==> src/rtl/add_seq_ctrl.sv <==
// Sequencing controller for an external register-adder datapath.
// Accepts one add request at a time, steps the datapath through its register
// loads and its result store, and captures the sum. The sum is then held until
// the response handshake completes.
module add_seq_ctrl #(
    parameter int WIDTH        = 16,
    parameter int COMBINE_LOAD = 0
) (
    input  logic             clk,
    input  logic             rst,
    // request side
    input  logic             req_valid,
    output logic             req_ready,
    input  logic [WIDTH-1:0] req_a,
    input  logic [WIDTH-1:0] req_b,
    input  logic             req_cin,
    // datapath side
    output logic [WIDTH-1:0] d_a,
    output logic [WIDTH-1:0] d_b,
    output logic             cin,
    output logic             en_a,
    output logic             en_b,
    output logic             en_result,
    input  logic [WIDTH-1:0] result,
    input  logic             cout,
    // response side
    output logic             rsp_valid,
    input  logic             rsp_ready,
    output logic [WIDTH-1:0] rsp_sum,
    output logic             rsp_cout,
    // status
    output logic             busy,
    output logic [7:0]       txn_count
);

    typedef enum logic [2:0] {
        IDLE,
        LOAD_A,
        LOAD_B,
        LOAD_AB,
        STORE,
        CAPTURE,
        RESP
    } state_t;

    state_t           state_q, state_d;
    logic [WIDTH-1:0] op_a_q, op_a_d;
    logic [WIDTH-1:0] op_b_q, op_b_d;
    logic             op_cin_q, op_cin_d;
    logic [WIDTH-1:0] sum_q, sum_d;
    logic             cout_q, cout_d;
    logic [7:0]       cnt_q, cnt_d;
    logic             accept;
    logic             rsp_done;

    // Handshake qualifiers: requests are only taken in IDLE, responses only retire in RESP
    always_comb begin
        accept   = req_valid && (state_q == IDLE);
        rsp_done = rsp_ready && (state_q == RESP);
    end

    // Next-state logic; the combined-load variant skips straight to a single load cycle
    always_comb begin
        state_d = state_q;
        case (state_q)
            IDLE: begin
                if (accept) begin
                    state_d = (COMBINE_LOAD != 0) ? LOAD_AB : LOAD_A;
                end
            end
            LOAD_A:  state_d = LOAD_B;
            LOAD_B:  state_d = STORE;
            LOAD_AB: state_d = STORE;
            STORE:   state_d = CAPTURE;
            CAPTURE: state_d = RESP;
            RESP: begin
                if (rsp_done) begin
                    state_d = IDLE;
                end
            end
            default: state_d = IDLE;
        endcase
    end

    // Moore outputs decoded from the current state only
    always_comb begin
        req_ready = (state_q == IDLE);
        busy      = (state_q != IDLE);
        en_a      = (state_q == LOAD_A) || (state_q == LOAD_AB);
        en_b      = (state_q == LOAD_B) || (state_q == LOAD_AB);
        en_result = (state_q == STORE);
        rsp_valid = (state_q == RESP);
    end

    // Operand latch on accept, sum capture at the end of CAPTURE, count on response retire
    always_comb begin
        op_a_d   = op_a_q;
        op_b_d   = op_b_q;
        op_cin_d = op_cin_q;
        sum_d    = sum_q;
        cout_d   = cout_q;
        cnt_d    = cnt_q;
        if (accept) begin
            op_a_d   = req_a;
            op_b_d   = req_b;
            op_cin_d = req_cin;
        end
        if (state_q == CAPTURE) begin
            sum_d  = result;
            cout_d = cout;
        end
        if (rsp_done) begin
            cnt_d = cnt_q + 8'd1;
        end
    end

    // State and data registers; reset aborts any transaction in flight
    always_ff @(posedge clk) begin
        if (rst) begin
            state_q  <= IDLE;
            op_a_q   <= '0;
            op_b_q   <= '0;
            op_cin_q <= 1'b0;
            sum_q    <= '0;
            cout_q   <= 1'b0;
            cnt_q    <= 8'd0;
        end else begin
            state_q  <= state_d;
            op_a_q   <= op_a_d;
            op_b_q   <= op_b_d;
            op_cin_q <= op_cin_d;
            sum_q    <= sum_d;
            cout_q   <= cout_d;
            cnt_q    <= cnt_d;
        end
    end

    assign d_a       = op_a_q;
    assign d_b       = op_b_q;
    assign cin       = op_cin_q;
    assign rsp_sum   = sum_q;
    assign rsp_cout  = cout_q;
    assign txn_count = cnt_q;

endmodule

==> config.mk <==
export PLATFORM = asap7
export DESIGN_NAME = add_seq_ctrl
export DESIGN_NICKNAME = d
export VERILOG_FILES = /design/src/rtl/add_seq_ctrl.sv
export SDC_FILE = /design/constraint.sdc
export NUM_CORES = 1
export LEC_CHECK = 0
export BUFFER_PORTS_ARGS = -buffer_cell BUFx2_ASAP7_75t_R
export CAP_MARGIN = 30
export CORE_ASPECT_RATIO = 1.25
export CORE_MARGIN = 2
export CORE_UTILIZATION = 46
export CORNER = BC
export CTS_BUF_LIST = BUFx8_ASAP7_75t_R
export CTS_CLUSTER_DIAMETER = 5
export CTS_CLUSTER_SIZE = 28
export DETAILED_ROUTE_END_ITERATION = 10
export GPL_TIMING_DRIVEN = 0
export HOLD_SLACK_MARGIN = 12.0
export PLACE_DENSITY = 0.88
export SYNTH_ARGS = -nofsm -noshare
export SYNTH_HDL_FRONTEND = slang
export SYNTH_SLANG_ARGS = --single-unit
export TNS_END_PERCENT = 5
==> constraint.sdc <==
# times in ps, capacitances in fF
create_clock -name clk -period 150 [get_ports clk]
set_input_delay 7.5 -clock clk [delete_from_list [all_inputs] [get_ports clk]]
set_output_delay 7.5 -clock clk [all_outputs]
set_load 0.5 [all_outputs]
## Word level (Yosys, flattened, before mapping)

Cells that the tools add are included.

| word-level totals | value |
|---|---|
| bits in registers | 61 |
| input port bits | 54 |
| logic and storage cells | 27 |

| operators by class | value |
|---|---|
| add/sub/neg operators | 1 |
| eq/ne operators | 8 |
| mux-type cells | 3 |
| reduce and logical (&&, ||, !) cells | 8 |

Operator list:

| kind | number |
|---|---|
| one-hot mux 3 bit (6 select lines) | 1 |
| equality test 3 bit, second input constant | 3 |
| adder 8 x 1 -> 8 bit, second input constant | 1 |
| equality test 3 x 2 -> 1 bit, second input constant | 2 |
| 2-to-1 mux 3 bit | 2 |
| != test 2 x 1 -> 1 bit, second input constant | 2 |
| equality test 3 x 1 -> 1 bit, second input constant | 1 |
| zero test 3 bit | 1 |
| nonzero test 3 bit | 1 |
| logical AND 1 bit | 2 |
| logical OR 1 bit | 2 |
| AND reduction 2 bit | 1 |
| OR reduction 2 bit | 1 |

## Depth between registers and ports, before layout

Gate-level depths: netlist of run 1.

| depth | value |
|---|---|
| depth in word-level cells | 4 |
| gate-level depth with buffers | 6 |

## Worst setup path after synthesis of run 1

No wires, ideal clock.

| timing | value |
|---|---|
| path type | flip-flop to flip-flop |
| start point | register state_q[2] |
| end point | register cnt_q[4], in the netlist txn_count[4] |
| library setup time | 15.0 ps |
| arrival | 151.5 ps |
| data required time | 135.0 ps |
| slack | -16.5 ps |
| stages on the path, launching flop included | 5 |
| buffers on the path | 0 |
| clock period less this slack | 166.5 ps |
| cell sequence | DFFHQNx1 > INVx1 > AND5x1 > AND5x1 > AO21x2 |

| between the ends | value |
|---|---|
| word-level cells in the longest chain between the ends | 2 |

RTL lines:

| element | line | source |
|---|---|---|
| start, declared | 46 | `state_t state_q, state_d;` |
| start signal, assigned | 128 | `state_q <= state_d;` |
| equality test 3 bit | 59 | `rsp_done = rsp_ready && (state_q == RESP);` |
| logical AND 1 bit | 59 |  |
| end signal, assigned | 134 | `cnt_q <= cnt_d;` |
| end, declared | 52 | `logic [7:0] cnt_q, cnt_d;` |

No other way between the ends.
A chain may end at the register's enable or synchronous reset.

## Worst setup path in the final report of run 1

| timing | value |
|---|---|
| start point | register state_q[1] |
| end point | register op_a_q[5], in the netlist d_a[5] |

| between the ends | value |
|---|---|
| word-level cells in the longest chain between the ends | 2 |

RTL lines:

| element | line | source |
|---|---|---|
| zero test 3 bit | 58 | `accept = req_valid && (state_q == IDLE);` |
| logical AND 1 bit | 58 |  |
| end signal, assigned | 129 | `op_a_q <= op_a_d;` |
| end, declared | 47 | `logic [WIDTH-1:0] op_a_q, op_a_d;` |

No other way between the ends.

==> results of run 1 <==
-- routing by layer --
layer  track usage  vias to the layer above
M5          0.0355                        0
M6               0                        0
M3           0.181                      271
M2           0.148                     1893
M4          0.0392                       81
M7               0                        -
M1               -                     1460
-- worst max-delay path, stage by stage, from the launching register on --
cell and delay [ps]:
DFFHQNx2 48, AND3x2 32, BUFx12f 17, BUFx4 21, AO21x1 14, OA211x2 20
-- timing repair --
action                     4_1_cts  5_1_grt
hold buffers                   103        4
hold endpoints to repair        55        3
pin swaps                        7        5
setup endpoints to repair       54       60
setup buffers                   10        0
gates cloned                     0        2
gates resized for setup         15        5
-- area by class of cell --
| cell class | instances | area (um2) |
|---|---|---|
| Timing Repair Buffer | 235 | 17.7 |
| Clock inverter | 4 | 0.219 |
| Tap cell | 72 | 2.10 |
| Fill cell | 359 | 17.7 |
| Buffer | 20 | 2.48 |
| Clock buffer | 10 | 1.75 |
| Sequential cell | 61 | 17.8 |
| Inverter | 66 | 2.99 |
| Multi-Input combinational cell | 144 | 14.9 |
-- through the flow --
stage	power [uW]	setup WS (ps)
4_1_cts	1600	-11.5
2_1_floorplan	887	-5.98
3_5_place_dp	987	-14.0
5_1_grt	1650	-14.2
3_3_place_gp	984	-12.9
6_report	1610	-11.9
-- layout by cell type (no fill, tap or decap), types with 4 or more instances in the layout --
master and n:
BUFx6f 9, AO21x1 36, AND3x1 7, NOR2x1 4, OA21x2 4, BUFx8 10
BUFx3 8, DFFHQNx1 59, OA211x2 51, NAND2x1 18, INVx2 4, BUFx2 232
OR3x1 5, INVx1 63, BUFx12f 4
-- sequential cells by signal, indices dropped and copies added (netlist names) --
name,count
d_a,16
d_b,16
rsp_sum,16
txn_count,8
state_q,3
cin,1
rsp_cout,1
-- worst max path at each step --
stage / end / cells past startpoint / from / slack [ps]
floorplan: rsp_sum[12]$_SDFFE_PP0P_ / 6 / state_q[1]$_SDFFE_PP0P_ / -6
global placement: rsp_sum[2]$_SDFFE_PP0P_ / 6 / state_q[1]$_SDFFE_PP0P_ / -13
detailed placement: rsp_sum[13]$_SDFFE_PP0P_ / 6 / state_q[1]$_SDFFE_PP0P_ / -14
CTS: busy / 6 / state_q[0]$_SDFFE_PP0P_ / -12
global route: d_a[5]$_SDFFE_PP0P_ / 5 / state_q[1]$_SDFFE_PP0P_ / -14
finish: d_a[5]$_SDFFE_PP0P_ / 5 / state_q[1]$_SDFFE_PP0P_ / -12
-- where the power goes --
part | internal, uW | leakage [uW] | switching (uW)
Clock | 308 | 0.00164 | 226
Combinational | 241 | 0.0263 | 150
Sequential | 672 | 0.0100 | 14.8
-- cells by family after synthesis --
logic type,after synthesis,synth area share
compound gates,96,0.275
buf+inv,88,0.132
flops,61,0.475
simple gates,48,0.118
==> flow_summary.yaml, run 1 <==
critical_path:
  rr_worst_depth: 5
  crit_fanout: 7
  timing.rr.end: "d_a[5]$_SDFFE_PP0P_"
  worst-endpoint-required_ps: 182
  timing.rr.start: "state_q[1]$_SDFFE_PP0P_"
  rrSetupSlack_ps: -12
  worstPathArrival_ps: 194
  critPathCaptureType: "register"
  worst-setup-path-type: "reg -> reg"
  cp-start-kind: "register"
cells_and_area:
  final_nets: 591
  syn_to_final_growth_pct: 60.1
  fin_util: 0.772
  antenna-diode-count: 0
  stdcell_count: 612
  final_area_um2: 60.0
  drive_gt1_frac: 0.631
sta:
  tightest_slew_ps: 45.5
  finalSetupTns_ps: -398
  setup_viol: 54
  max_slew_margin: 0.858
  rsz0062_at_grt: "yes"
  max_freq_mhz: 6170
  finalWorstSetupSlack_ps: -11.9
  skew_ps: 2.04
  fin_crit_sh: 1.08
  final_hold_viol_count: 0
  min_period_ps: 162
  whs_ps: 12.3
  drv_slew: 0
global_route:
  grt_usage: 0.0829
  grt_pass1_vias: 3682
  grt-ovfl-total: 0
  grt_pass1_wl_mm: 1.81
  grt_max_degree: 11
place:
  placed_cells: 481
  place.gp.congestion: 0.550
  place_area_um2: 48.4
  portBuffers: 116
  dpl.hpwl_um: 778
power_and_ir_drop:
  irDropWorstVdd_v: 0.0102
  p_leak_uw: 0.0380
  powerDensity_mw_per_mm2: 26900
synthesis:
  synthTopCellsByArea: "DFFHQNx1, OA211x2, AO21x1"
  synth_area_um2: 37.5
  synth_top_cell_by_area: "DFFHQNx1"
  yosysSeqAreaShare: 0.475
  netlist_instances: 293
  yosys.area.top_type_share: 0.475
  async_flop_share: 0
  synth-seq-cells: 61
  synth_area_per_cell_um2: 0.128
  yosys-top-cells-count: "INVx1, DFFHQNx1, OA211x2"
  synth.distinct_cells: 24
  synthFlopType: "DFFHQNx1"
  synth_warnings: 1
  syn-num-nets: 347
  yosysMostFrequentCell: "INVx1"
detailed_routing:
  vias_per_cell: 6.05
  vias: 3705
  wl_m4_um: 126
  routed-wl-m3_um: 621
  ant_nets: 0
  wl_m2_um: 402
  route.detailed.wl_per_inst_um: 2.00
  drtPass1Iterations: 4
  top_layer_used: "M5"
  drt_iter0_markers: 85
  wirelength_mm: 1.23
  drc: 0
die:
  num_io_pins: 118
  dieHeight_um: 14.1
  core_um2: 77.7
  die-area_um2: 170
  initial_core_util: 0.482
  rows: 36
  die_x_um: 12.1
clocking:
  path_clk_slew_ps: 12
  cts.path.max_buffers: 2
  insertion_delay_ps: 39
  cts_sinks: 61
  ctsHtreeMaxLevel: 3
  cts_tree: "built"
  cts_buffers: 9
  clock-root-buffer: "BUFx8"
outcome:
  failed_checks: "negative setup slack"
  status: "finished, violations left"
run:
  drv_cap: 0
min_path:
  hp-class: "in -> reg"
  holdPathEnd: "d_a[6]$_SDFFE_PP0P_"
  min_from: "req_a[6]"
  holdPathStages: 4
(Power assumes the default switching activity.)
==> run 2: changes to the inputs <==
--- a/config.mk
+++ b/config.mk
@@ -15,7 +15,6 @@
 export CTS_CLUSTER_DIAMETER = 5
 export CTS_CLUSTER_SIZE = 28
 export DETAILED_ROUTE_END_ITERATION = 10
-export GPL_TIMING_DRIVEN = 0
 export HOLD_SLACK_MARGIN = 12.0
 export PLACE_DENSITY = 0.88
 export SYNTH_ARGS = -nofsm -noshare
==> run 2 against run 1 <==
Die area did not move. Worst hold slack gained 0.32 ps. Sequential share of layout area down 0.59 points. Clock power is 3% higher. Combinational power is 3% lower. Critical path type is now reg -> out. Sequential power barely moved. Worst setup slack worse by 3.5 ps. Total power up 0.33%. Fmax down 2.1%. Wire length grew 0.41%. Global-route usage down 0.36 points. Register-to-register slack lost 3 ps. The flow still finishes with violations (negative setup slack).
==> flow_summary.yaml, run 2 (synthesis results as in run 1) <==
detailed_routing:
  wirelength_mm: 1.23
  ant_nets: 0
  route.detailed.wl_per_inst_um: 1.95
  drtPass1Iterations: 3
  routed-wl-m3_um: 626
  wl_m4_um: 125
  drc: 0
  vias: 3835
  drt_iter0_markers: 66
  vias_per_cell: 6.08
  wl_m2_um: 401
sta:
  finalSetupTns_ps: -292
  max_freq_mhz: 6050
  setup_viol: 29
  whs_ps: 12.7
  tightest_slew_ps: 41.5
  fin_crit_sh: 1.10
  min_period_ps: 165
  max_slew_margin: 0.870
  drv_slew: 0
  finalWorstSetupSlack_ps: -15.4
  skew_ps: 2.45
  final_hold_viol_count: 0
  rsz0062_at_grt: "yes"
global_route:
  grt-ovfl-total: 0
  grt_usage: 0.0793
  grt_pass1_vias: 3609
  grt_pass1_wl_mm: 1.76
  grt_max_degree: 36
outcome:
  status: "finished, violations left"
  failed_checks: "negative setup slack"
critical_path:
  critPathCaptureType: "output port"
  worstPathArrival_ps: 158
  worst-setup-path-type: "reg -> out"
  crit_fanout: 4
  cp-start-kind: "register"
  worst-endpoint-required_ps: 143
power_and_ir_drop:
  p_leak_uw: 0.0386
  powerDensity_mw_per_mm2: 26400
  irDropWorstVdd_v: 0.00794
clocking:
  ctsHtreeMaxLevel: 3
  cts_sinks: 61
  cts_tree: "built"
  cts.path.max_buffers: 2
  cts_buffers: 9
  insertion_delay_ps: 40
  path_clk_slew_ps: 12
  clock-root-buffer: "BUFx8"
cells_and_area:
  layout_common_cells: "BUFx2, INVx1, DFFHQNx1, OA211x2, AO21x1"
  final_nets: 608
  antenna-diode-count: 0
  syn_to_final_growth_pct: 63.5
  layout_commonest_cell: "BUFx2"
  drive_gt1_frac: 0.644
  stdcell_count: 631
place:
  dpl.hpwl_um: 759
  portBuffers: 117
  place.gp.congestion: 0.541
  placed_cells: 481
die:
  initial_core_util: 0.482
  num_io_pins: 118
  dieHeight_um: 14.1
  die-area_um2: 170
  core_um2: 77.7
  rows: 36
  die_x_um: 12.1
run:
  drv_cap: 0
min_path:
  hp-class: "in -> reg"
==> run 2: cell types whose count changed in the layout (fill, tap and decap cells not counted), sizes merged <==
cell | previous run | this run
BUF | 265 | 281
INV | 70 | 73
==> run 2: where the power goes <==
part | switching, uW | leakage, uW | internal (uW) | total, uW
Clock | 256 | 0.00171 | 292 | 548
Combinational | 149 | 0.0269 | 233 | 382
Sequential | 14.8 | 0.0101 | 672 | 687
==> run 2: worst paths after layout <==
| path | depth (start not counted) | start | slack [ps] | to |
|---|---|---|---|---|
| setup / recovery | 5 | state_q[2]$_SDFFE_PP0P_ | -15 | rsp_valid |
| hold / removal | 4 | result[10] | 13 | rsp_sum[10]$_SDFFE_PP0P_ |
| hold reg to reg | 1 | txn_count[5]$_SDFFE_PP0P_ | 44 | txn_count[5]$_SDFFE_PP0P_ |
| setup reg to reg | 6 | state_q[1]$_SDFFE_PP0P_ | -15 | rsp_sum[3]$_SDFFE_PP0P_ |
==> run 2: area by class of cell <==
type,count,area [um2]
multi-input combinational,144,15.1
inverter,66,3.03
sequential,61,17.8
clock buffer,9,1.57
timing repair buffer,272,21.1
tap,72,2.10
clock inverter,7,0.510
fill,336,16.4
==> run 2: what timing repair did <==
| item | CTS | global route |
|---|---|---|
| resized for setup | 11 | 13 |
| endpoints found under the setup margin | 56 | 39 |
| setup buffers | 4 | 0 |
| pin swaps | 4 | 5 |
| hold buffers | 101 | 29 |
| cloned | 0 | 0 |
| hold endpoints to repair | 56 | 27 |
==> run 2: per-layer routing <==
layer,global-route usage,share of wire,vias to the layer above
M2,0.145,0.33,1995
M7,0,0,-
M3,0.169,0.51,277
M5,0.0352,0.063,0
M4,0.0376,0.10,67
M6,0,0,0
M1,-,-,1496
==> run 2: through the flow <==
| step | worst slack (ps) | cell area [um2] | power, uW | util |
|---|---|---|---|---|
| global placement | -7.41 | 48.5 | 980 | 0.624 |
| finish | -15.4 | 61.2 | 1620 | 0.788 |
| detailed placement | -10.1 | 48.5 | 985 | 0.624 |
| floorplan | -5.98 | 37.9 | 887 | - |
| CTS | -15.4 | 58.5 | 1580 | 0.754 |
| global route | -19.2 | 61.2 | 1660 | 0.788 |
==> run 2: worst max-delay path: stages (launching register included) <==
cell      delay [ps]
DFFHQNx2          49
BUFx6f            18
INVx4              5
BUFx6f            12
AND3x1            19
BUFx3             14
==> run 3: changes to the inputs <==
--- a/config.mk
+++ b/config.mk
@@ -7,16 +7,18 @@
 export LEC_CHECK = 0
 export BUFFER_PORTS_ARGS = -buffer_cell BUFx2_ASAP7_75t_R
 export CAP_MARGIN = 30
+export CELL_PAD_IN_SITES_DETAIL_PLACEMENT = 2
+export CELL_PAD_IN_SITES_GLOBAL_PLACEMENT = 2
 export CORE_ASPECT_RATIO = 1.25
 export CORE_MARGIN = 2
-export CORE_UTILIZATION = 46
+export CORE_UTILIZATION = 28
 export CORNER = BC
 export CTS_BUF_LIST = BUFx8_ASAP7_75t_R
 export CTS_CLUSTER_DIAMETER = 5
 export CTS_CLUSTER_SIZE = 28
 export DETAILED_ROUTE_END_ITERATION = 10
 export HOLD_SLACK_MARGIN = 12.0
-export PLACE_DENSITY = 0.88
+export PLACE_DENSITY = 0.89
 export SYNTH_ARGS = -nofsm -noshare
 export SYNTH_HDL_FRONTEND = slang
 export SYNTH_SLANG_ARGS = --single-unit
==> run 3 against run 2 <==
The run still ends with negative setup slack unresolved. Register-to-register slack about the same. Critical path depth did not move. Clock power is 3% higher. Highest routed layer unchanged. Die area is 43% higher. Sequential cell count stayed put. Global-route usage shrank 0.90 points. Sequential share of layout area barely moved. Worst setup slack gained 0.94 ps. First-iteration DRC count is 6.1% higher. Critical endpoint is now txn_count[7]$_SDFFE_PP0P_. Via count is 4.9% lower. Design area unchanged. Total power grew 1.4%.
==> flow_summary.yaml, run 3 (synthesis results as in run 1) <==
outcome:
  status: "finished, violations left"
  failed_checks: "negative setup slack"
sta:
  setup_viol: 62
  whs_ps: 13.2
  finalWorstSetupSlack_ps: -14.5
  skew_ps: 2.75
  rsz0062_at_grt: "yes"
  tightest_slew_ps: 42.8
  min_period_ps: 164
  max_slew_margin: 0.866
  final_hold_viol_count: 0
  max_freq_mhz: 6080
  drv_slew: 0
  fin_crit_sh: 1.10
detailed_routing:
  drtPass1Iterations: 3
  vias: 3646
  drt_iter0_markers: 70
  ant_nets: 0
  wirelength_mm: 1.45
  drc: 0
  wl_m4_um: 105
  routed-wl-m3_um: 733
  wl_m2_um: 500
  route.detailed.wl_per_inst_um: 2.26
  vias_per_cell: 5.67
power_and_ir_drop:
  irDropWorstVdd_v: 0.00861
  p_leak_uw: 0.0384
  powerDensity_mw_per_mm2: 26800
  totalPowerFinal_uw: 1640
cells_and_area:
  layout_commonest_cell: "BUFx2"
  syn_to_final_growth_pct: 63.5
  layout_common_cells: "BUFx2, INVx1, DFFHQNx1, OA211x2, AO21x1"
  antenna-diode-count: 0
  drive_gt1_frac: 0.636
  n_fill_cell: 916
  final_nets: 599
place:
  place.gp.congestion: 0.529
  portBuffers: 117
  dpl.hpwl_um: 943
clocking:
  clock-root-buffer: "BUFx8"
  cts_buffers: 9
  insertion_delay_ps: 40
  cts.path.max_buffers: 2
  cts_tree: "built"
  cts_sinks: 61
  path_clk_slew_ps: 12
  ctsHtreeMaxLevel: 3
die:
  rows: 47
  dieHeight_um: 16.9
  initial_core_util: 0.288
  die-area_um2: 243
  die_x_um: 14.3
  num_io_pins: 118
  core_um2: 130
critical_path:
  cp-start-kind: "register"
  worst-endpoint-required_ps: 185
  worstPathArrival_ps: 199
  worst-setup-path-type: "reg -> reg"
  crit_fanout: 5
  critPathCaptureType: "register"
global_route:
  grt_max_degree: 28
  grt_usage: 0.0704
  grt_pass1_vias: 3936
  grt-ovfl-total: 0
  grt_pass1_wl_mm: 2.15
run:
  drv_cap: 0
min_path:
  hp-class: "in -> reg"
[run 3: worst max-delay path, cell delays in order, from the launching register on]
cell and delay [ps]:
DFFHQNx2 44, BUFx6f 17, BUFx6f 13, OR5x1 36
OR3x1 28, AO21x2 19
[run 3: layout make-up]
class	instances	area (um2)	share of cell area
clock buffer	11	1.92	0.0314
clock inverter	4	0.204	0.00333
inverter	66	3.00	0.0490
multi-input combinational	144	15.0	0.245
sequential	61	17.8	0.291
tap	94	2.74	0.0448
timing repair buffer	263	20.5	0.335
[run 3: where the power goes]
| group | switching [uW] | total, uW | internal [uW] |
|---|---|---|---|
| registers | 15.4 | 688 | 672 |
| clock network | 228 | 564 | 337 |
| logic | 152 | 388 | 236 |
[run 3: path summary, 6_finish.rpt]
path | start | endpoint | slack [ps] | cells past startpoint
setup / recovery | state_q[2]$_SDFFE_PP0P_ | txn_count[7]$_SDFFE_PP0P_ | -14 | 5
hold / removal | result[5] | rsp_sum[5]$_SDFFE_PP0P_ | 13 | 4
setup reg to reg | state_q[2]$_SDFFE_PP0P_ | txn_count[7]$_SDFFE_PP0P_ | -14 | 5
hold reg to reg | txn_count[5]$_SDFFE_PP0P_ | txn_count[5]$_SDFFE_PP0P_ | 44 | 1
[run 3: stage by stage]
step                      TNS [ps]   util  area [um2]  setup WS, ps  std cells
final                         -545  0.470        61.2         -14.5        643
after global routing          -784  0.470        61.2         -18.0        643
after CTS                     -336  0.461        60.0         -17.0        628
after detailed placement      -568  0.378        49.2         -15.3        504
after global placement        -495  0.378        49.2         -13.2        504
after floorplan               -172      -        37.9         -5.98        293
[run 3: what timing repair did]
item / in CTS / in global routing
pin swaps: 6 / 3
hold endpoints to repair: 55 / 12
cloned: 0 / 0
hold buffers: 105 / 12
endpoints found under the setup margin: 62 / 64
setup buffers: 4 / 3
resized for setup: 22 / 1
[run 3: metal layers]
layer,vias to the layer above,share of wire,global-route usage
M1,1477,-,-
M2,1911,0.34,0.122
M3,175,0.51,0.157
M4,83,0.072,0.0280
M5,0,0.076,0.0331
M6,0,0,0
M7,-,0,0
